File: src/rtl/reg_bank_mux.sv
// Register bank with one write port and NUM_READ registered read ports.
// Each read port can forward same-cycle write data and can hardwire entry 0 to zero.

module reg_bank_rd_lane #(
    parameter int DATA_WIDTH = 32,
    parameter int ADDR_WIDTH = 5,
    parameter int ZERO_REG   = 1,
    parameter int BYPASS     = 1
) (
    input  logic                  clk_in,
    input  logic                  rst_in,
    input  logic                  i_en,
    input  logic [ADDR_WIDTH-1:0] i_addr,
    input  logic [DATA_WIDTH-1:0] i_entry,
    input  logic                  i_wr_en,
    input  logic [ADDR_WIDTH-1:0] i_wr_addr,
    input  logic [DATA_WIDTH-1:0] i_wr_data,
    output logic [DATA_WIDTH-1:0] o_data,
    output logic                  o_valid
);
    logic [DATA_WIDTH-1:0] w_sel;
    logic [DATA_WIDTH-1:0] r_data;
    logic                  r_valid;

    // Later assignments win: the zero entry overrides any forwarded write.
    always_comb begin
        w_sel = i_entry;
        if (BYPASS != 0 && i_wr_en && i_wr_addr == i_addr)
            w_sel = i_wr_data;
        if (ZERO_REG != 0 && i_addr == '0)
            w_sel = '0;
    end

    always_ff @(posedge clk_in) begin
        if (rst_in) begin
            r_data  <= '0;
            r_valid <= 1'b0;
        end else begin
            r_valid <= i_en;
            if (i_en)
                r_data <= w_sel;
        end
    end

    assign o_data  = r_data;
    assign o_valid = r_valid;
endmodule

module reg_bank_mux #(
    parameter int DATA_WIDTH = 32,
    parameter int ADDR_WIDTH = 5,
    parameter int NUM_READ   = 2,
    parameter int ZERO_REG   = 1,
    parameter int BYPASS     = 1
) (
    input  logic                           clk_in,
    input  logic                           rst_in,
    input  logic                           wr_en_in,
    input  logic [ADDR_WIDTH-1:0]          wr_addr_in,
    input  logic [DATA_WIDTH-1:0]          wr_data_in,
    input  logic [NUM_READ-1:0]            rd_en_in,
    input  logic [NUM_READ*ADDR_WIDTH-1:0] rd_addr_in,
    output logic [NUM_READ*DATA_WIDTH-1:0] rd_data_out,
    output logic [NUM_READ-1:0]            rd_valid_out
);
    localparam int DEPTH = 1 << ADDR_WIDTH;

    logic [DEPTH-1:0][DATA_WIDTH-1:0]    r_mem;
    logic [NUM_READ-1:0][DATA_WIDTH-1:0] w_entry;
    logic                                w_wr_ok;

    assign w_wr_ok = wr_en_in && !(ZERO_REG != 0 && wr_addr_in == '0);

    always_ff @(posedge clk_in) begin
        if (rst_in)
            r_mem <= '0;
        else if (w_wr_ok)
            r_mem[wr_addr_in] <= wr_data_in;
    end

    // One lane per read port; storage lookup is shared, selection and output regs are per lane.
    for (genvar p = 0; p < NUM_READ; p++) begin : g_rd
        assign w_entry[p] = r_mem[rd_addr_in[p*ADDR_WIDTH +: ADDR_WIDTH]];

        reg_bank_rd_lane #(
            .DATA_WIDTH (DATA_WIDTH),
            .ADDR_WIDTH (ADDR_WIDTH),
            .ZERO_REG   (ZERO_REG),
            .BYPASS     (BYPASS)
        ) u_lane (
            .clk_in    (clk_in),
            .rst_in    (rst_in),
            .i_en      (rd_en_in[p]),
            .i_addr    (rd_addr_in[p*ADDR_WIDTH +: ADDR_WIDTH]),
            .i_entry   (w_entry[p]),
            .i_wr_en   (wr_en_in),
            .i_wr_addr (wr_addr_in),
            .i_wr_data (wr_data_in),
            .o_data    (rd_data_out[p*DATA_WIDTH +: DATA_WIDTH]),
            .o_valid   (rd_valid_out[p])
        );
    end
endmodule

File: config.mk
export PLATFORM = ihp-sg13g2
export DESIGN_NAME = reg_bank_mux
export DESIGN_NICKNAME = d
export VERILOG_FILES = /design/src/rtl/reg_bank_mux.sv
export SDC_FILE = /design/constraint.sdc
export NUM_CORES = 2
export LEC_CHECK = 0
export BUFFER_PORTS_ARGS = -buffer_cell sg13g2_buf_4
export CAP_MARGIN = 40
export CORE_MARGIN = 30
export CORE_UTILIZATION = 47
export CTS_BUF_LIST = sg13g2_buf_4
export DETAILED_ROUTE_END_ITERATION = 16
export GPL_TIMING_DRIVEN = 1
export PLACE_DENSITY = 0.76
export SETUP_SLACK_MARGIN = 0.4
export SYNTH_ARGS = -nofsm -noshare
export SYNTH_HDL_FRONTEND = slang
export SYNTH_HIERARCHICAL = 1
export SYNTH_SLANG_ARGS = --single-unit
File: constraint.sdc
create_clock -name clk_in -period 1.15 [get_ports clk_in]
set_input_delay 0.0575 -clock clk_in [delete_from_list [all_inputs] [get_ports clk_in]]
set_output_delay 0.0575 -clock clk_in [all_outputs]
set_load 0.05 [all_outputs]
==> impl_metrics.yaml <==
floorplanning:
  die-area_um2: 326000
  start_util_pct: 47.1
  die_w_um: 571
  die_h_um: 571
  rows: 135
  core_region_area_um2: 261000
  taps: 0
  pin_count: 118
route:
  drc_errors: 0
  drtIter0Drc: 6024
  drt-vias-per-instance: 6.67
  routed_wirelength_um: 376000
  post_drt_wl_per_cell_um: 40.8
  postRouteAntennaNets: 0
  drtPass1Iterations: 6
  num_vias: 61500
timing:
  rsz0062_at_grt: "true"
  fmax_ghz: 0.723
  worst_pin_slew_ns: 0.452
  hold_ws_ns: -0.379
  hold_viol_final: 59
  final.setup.tns_ns: -0.866
  fin_crit_sh_pct: 120
  drv_fanout: 1
  final_max_slew_viol_count: 0
  finalCriticalPeriod_ns: 1.38
  fin_ws_ns: -0.234
  relSlewSlack_pct: 82.0
  setup_viol: 20
  finClkSkew_ns: 0.0385
yosys:
  synth.distinct_cells: 39
  syn_inst: 6484
  synth_seq_cells: 1058
  synth.cell_area_um2: 123000
  synth.avg_cell_area_um2: 18.9
  synth_top_area_cell: "dfrbpq_1"
  synth_top_area_share_pct: 42.2
  yosysWarnings: 5
  ys_seq_area_share_pct: 42.2
  netlist_top_cells_area: "dfrbpq_1, mux4_1, nand2_1, a21oi_2, buf_8"
setup_path:
  arrival_ns: 1.97
  setup.worst_path.end_class: "register"
  start_kind: "register"
  crit_required_ns: 1.74
  crit_type: "reg -> reg"
  critPathMaxFanout: 2
global_routing:
  gr-total-overflow: 0
  grtUsageTotal_pct: 14.3
  antenna_found_initial: 6
  grt_first_pass_wirelength_um: 522000
  grt_pass1_vias: 58700
  grt_max_degree: 17
outcome:
  violations: "hold timing, fanout limit, setup timing"
  status: "finished with violations"
min_path:
  hold_path_class: "in -> reg"
placement:
  place.gp.congestion: 0.577
  place_worst_setup_slack_ns: -0.676
  hpwl_um: 288000
  port_buffers: 117
clocking:
  htreeDepth: 5
  cts_sinks: 1058
  clkTransAtPathRegs_ns: 0.05
  cts_tree: "built"
  cts-root-buf: "buf_4"
  clockBufferDepth: 4
  cts_buffers: 241
  clock_latency_ns: 0.71
power_and_ir_drop:
  total_power_mw: 77.5
  leakage_nw: 7950
  power_density_nw_per_um2: 512
  peakVddDrop_mv: 17.9
cells_and_area:
  fin_nets: 9148
  multi_input_area_um2: 58900
  final_layout_size_suffix_gt1_share_pct: 35.1
  fill_cells: 13100
  area_growth_pct: 23.4
  regArea_um2: 52500
  final_core_util_pct: 58.1
flow_run:
  drv_cap: 0
-- path summary, 6_finish.rpt --
| kind | to | depth (start not counted) | start | slack [ns] |
|---|---|---|---|---|
| setup / recovery | g_rd[1].u_lane/o_data[30] | 7 | r_mem[126] | -0.23 |
| hold / removal | r_mem[126] | 3 | wr_data_in[30] | -0.38 |
| setup reg to reg | g_rd[1].u_lane/o_data[30] | 7 | r_mem[126] | -0.23 |
| hold reg to reg | r_mem[185] | 2 | r_mem[185] | 0.30 |
-- cells in the final DEF (no fill, tap or decap), drive strengths merged --
cell type / instances
nand2b: 114
nor2b: 32
and2: 12
mux2: 125
dlygate4sd3: 101
and3: 2
or4: 34
dfrbpq: 1058
inv: 139
o21ai: 98
buf: 2207
nand2: 2106
mux4: 421
a22oi: 52
a21oi: 1025
nand4: 5
tiehi: 1058
nand3: 208
xor2: 8
xnor2: 2
nor3: 20
or2: 57
antennanp: 2
nor2: 209
a221oi: 79
or3: 1
nor4: 33
nand3b: 4
dlygate4sd2: 8
-- cell usage after synthesis, drive strengths merged --
cell type  instances
a21oi           1025
nor4              33
a22oi             52
dfrbpq          1058
buf              761
nand4              5
o21ai             98
nand2b           114
inv               15
mux2             125
xnor2              2
xor2               8
tiehi              3
nor2b             32
nor3              20
nand2           2106
or2               57
nor2             209
mux4             421
and3               2
and2              12
a221oi            79
nand3b             4
or3                1
nand3            208
or4               34
-- flip-flops by register name (all words and copies together), names as in the netlist --
register,count
r_mem,992
g_rd.u_lane/o_data,64
g_rd.u_lane/o_valid,2
-- logic make-up (layout without fill, tap and decap cells) --
kind of cell,count (synthesis),in the layout,share of synthesized area [%]
DFF,1058,1058,42.2
xor gates and xnor gates,10,10,0.118
muxes,546,546,14.9
AOI/OAI and AO/OA,1254,1254,11.6
and+or+nand+nor,2837,2837,19.0
other,3,1060,0.0177
buffers and inverters,776,2455,12.2
-- worst max-delay path, stage by stage, from the launching register on --
cell,delay [ns]
dfrbpq_1,0.20
mux4_1,0.24
nand2b_1,0.11
a21oi_2,0.06
nor4_2,0.26
nand3_1,0.21
buf_4,0.12
nand3_1,0.04
-- per-layer routing --
metal   up-vias  global-route usage [%]  routed length, µm  part of all wire, %
Metal1    27900                       -                  -                    -
Metal5        -                   0.373               4340                  1.2
Metal2    29200                    32.3             164000                   44
Metal4      253                    2.46              41200                   11
Metal3     4171                    23.2             167000                   44
-- through the flow --
stage          area [µm²]  std cells
4_1_cts            150000       9149
2_1_floorplan      135000       7539
3_5_place_dp       142000       8567
6_report           151000       9220
3_3_place_gp       142000       8563
5_1_grt            151000       9218
-- area by class of cell --
class / count / share of cell area (%)
Multi-Input combinational cell: 4647 / 38.9
Sequential cell: 1058 / 34.7
Timing Repair Buffer: 2075 / 18.4
Tie cell: 1058 / 5.07
Clock buffer: 241 / 2.31
Clock inverter: 124 / 0.493
Inverter: 15 / 0.0671
Antenna cell: 2 / 0.00719
-- report_power, final --
part	total, mW	internal (mW)	switching (mW)
logic	8.77	4.11	4.67
clock network	18.3	8.11	10.2
registers	50.4	50.2	0.281
total	77.5	62.4	15.2
-- what timing repair did --
item | CTS | global route
hold buffers | 96 | 15
setup endpoints to repair | 130 | 1107
pin swaps | 130 | 88
gates resized for setup | 458 | 179
setup buffers | 121 | 56
endpoints found under the hold margin | 1058 | 728
No activity file was read; power rests on OpenSTA's default activity.
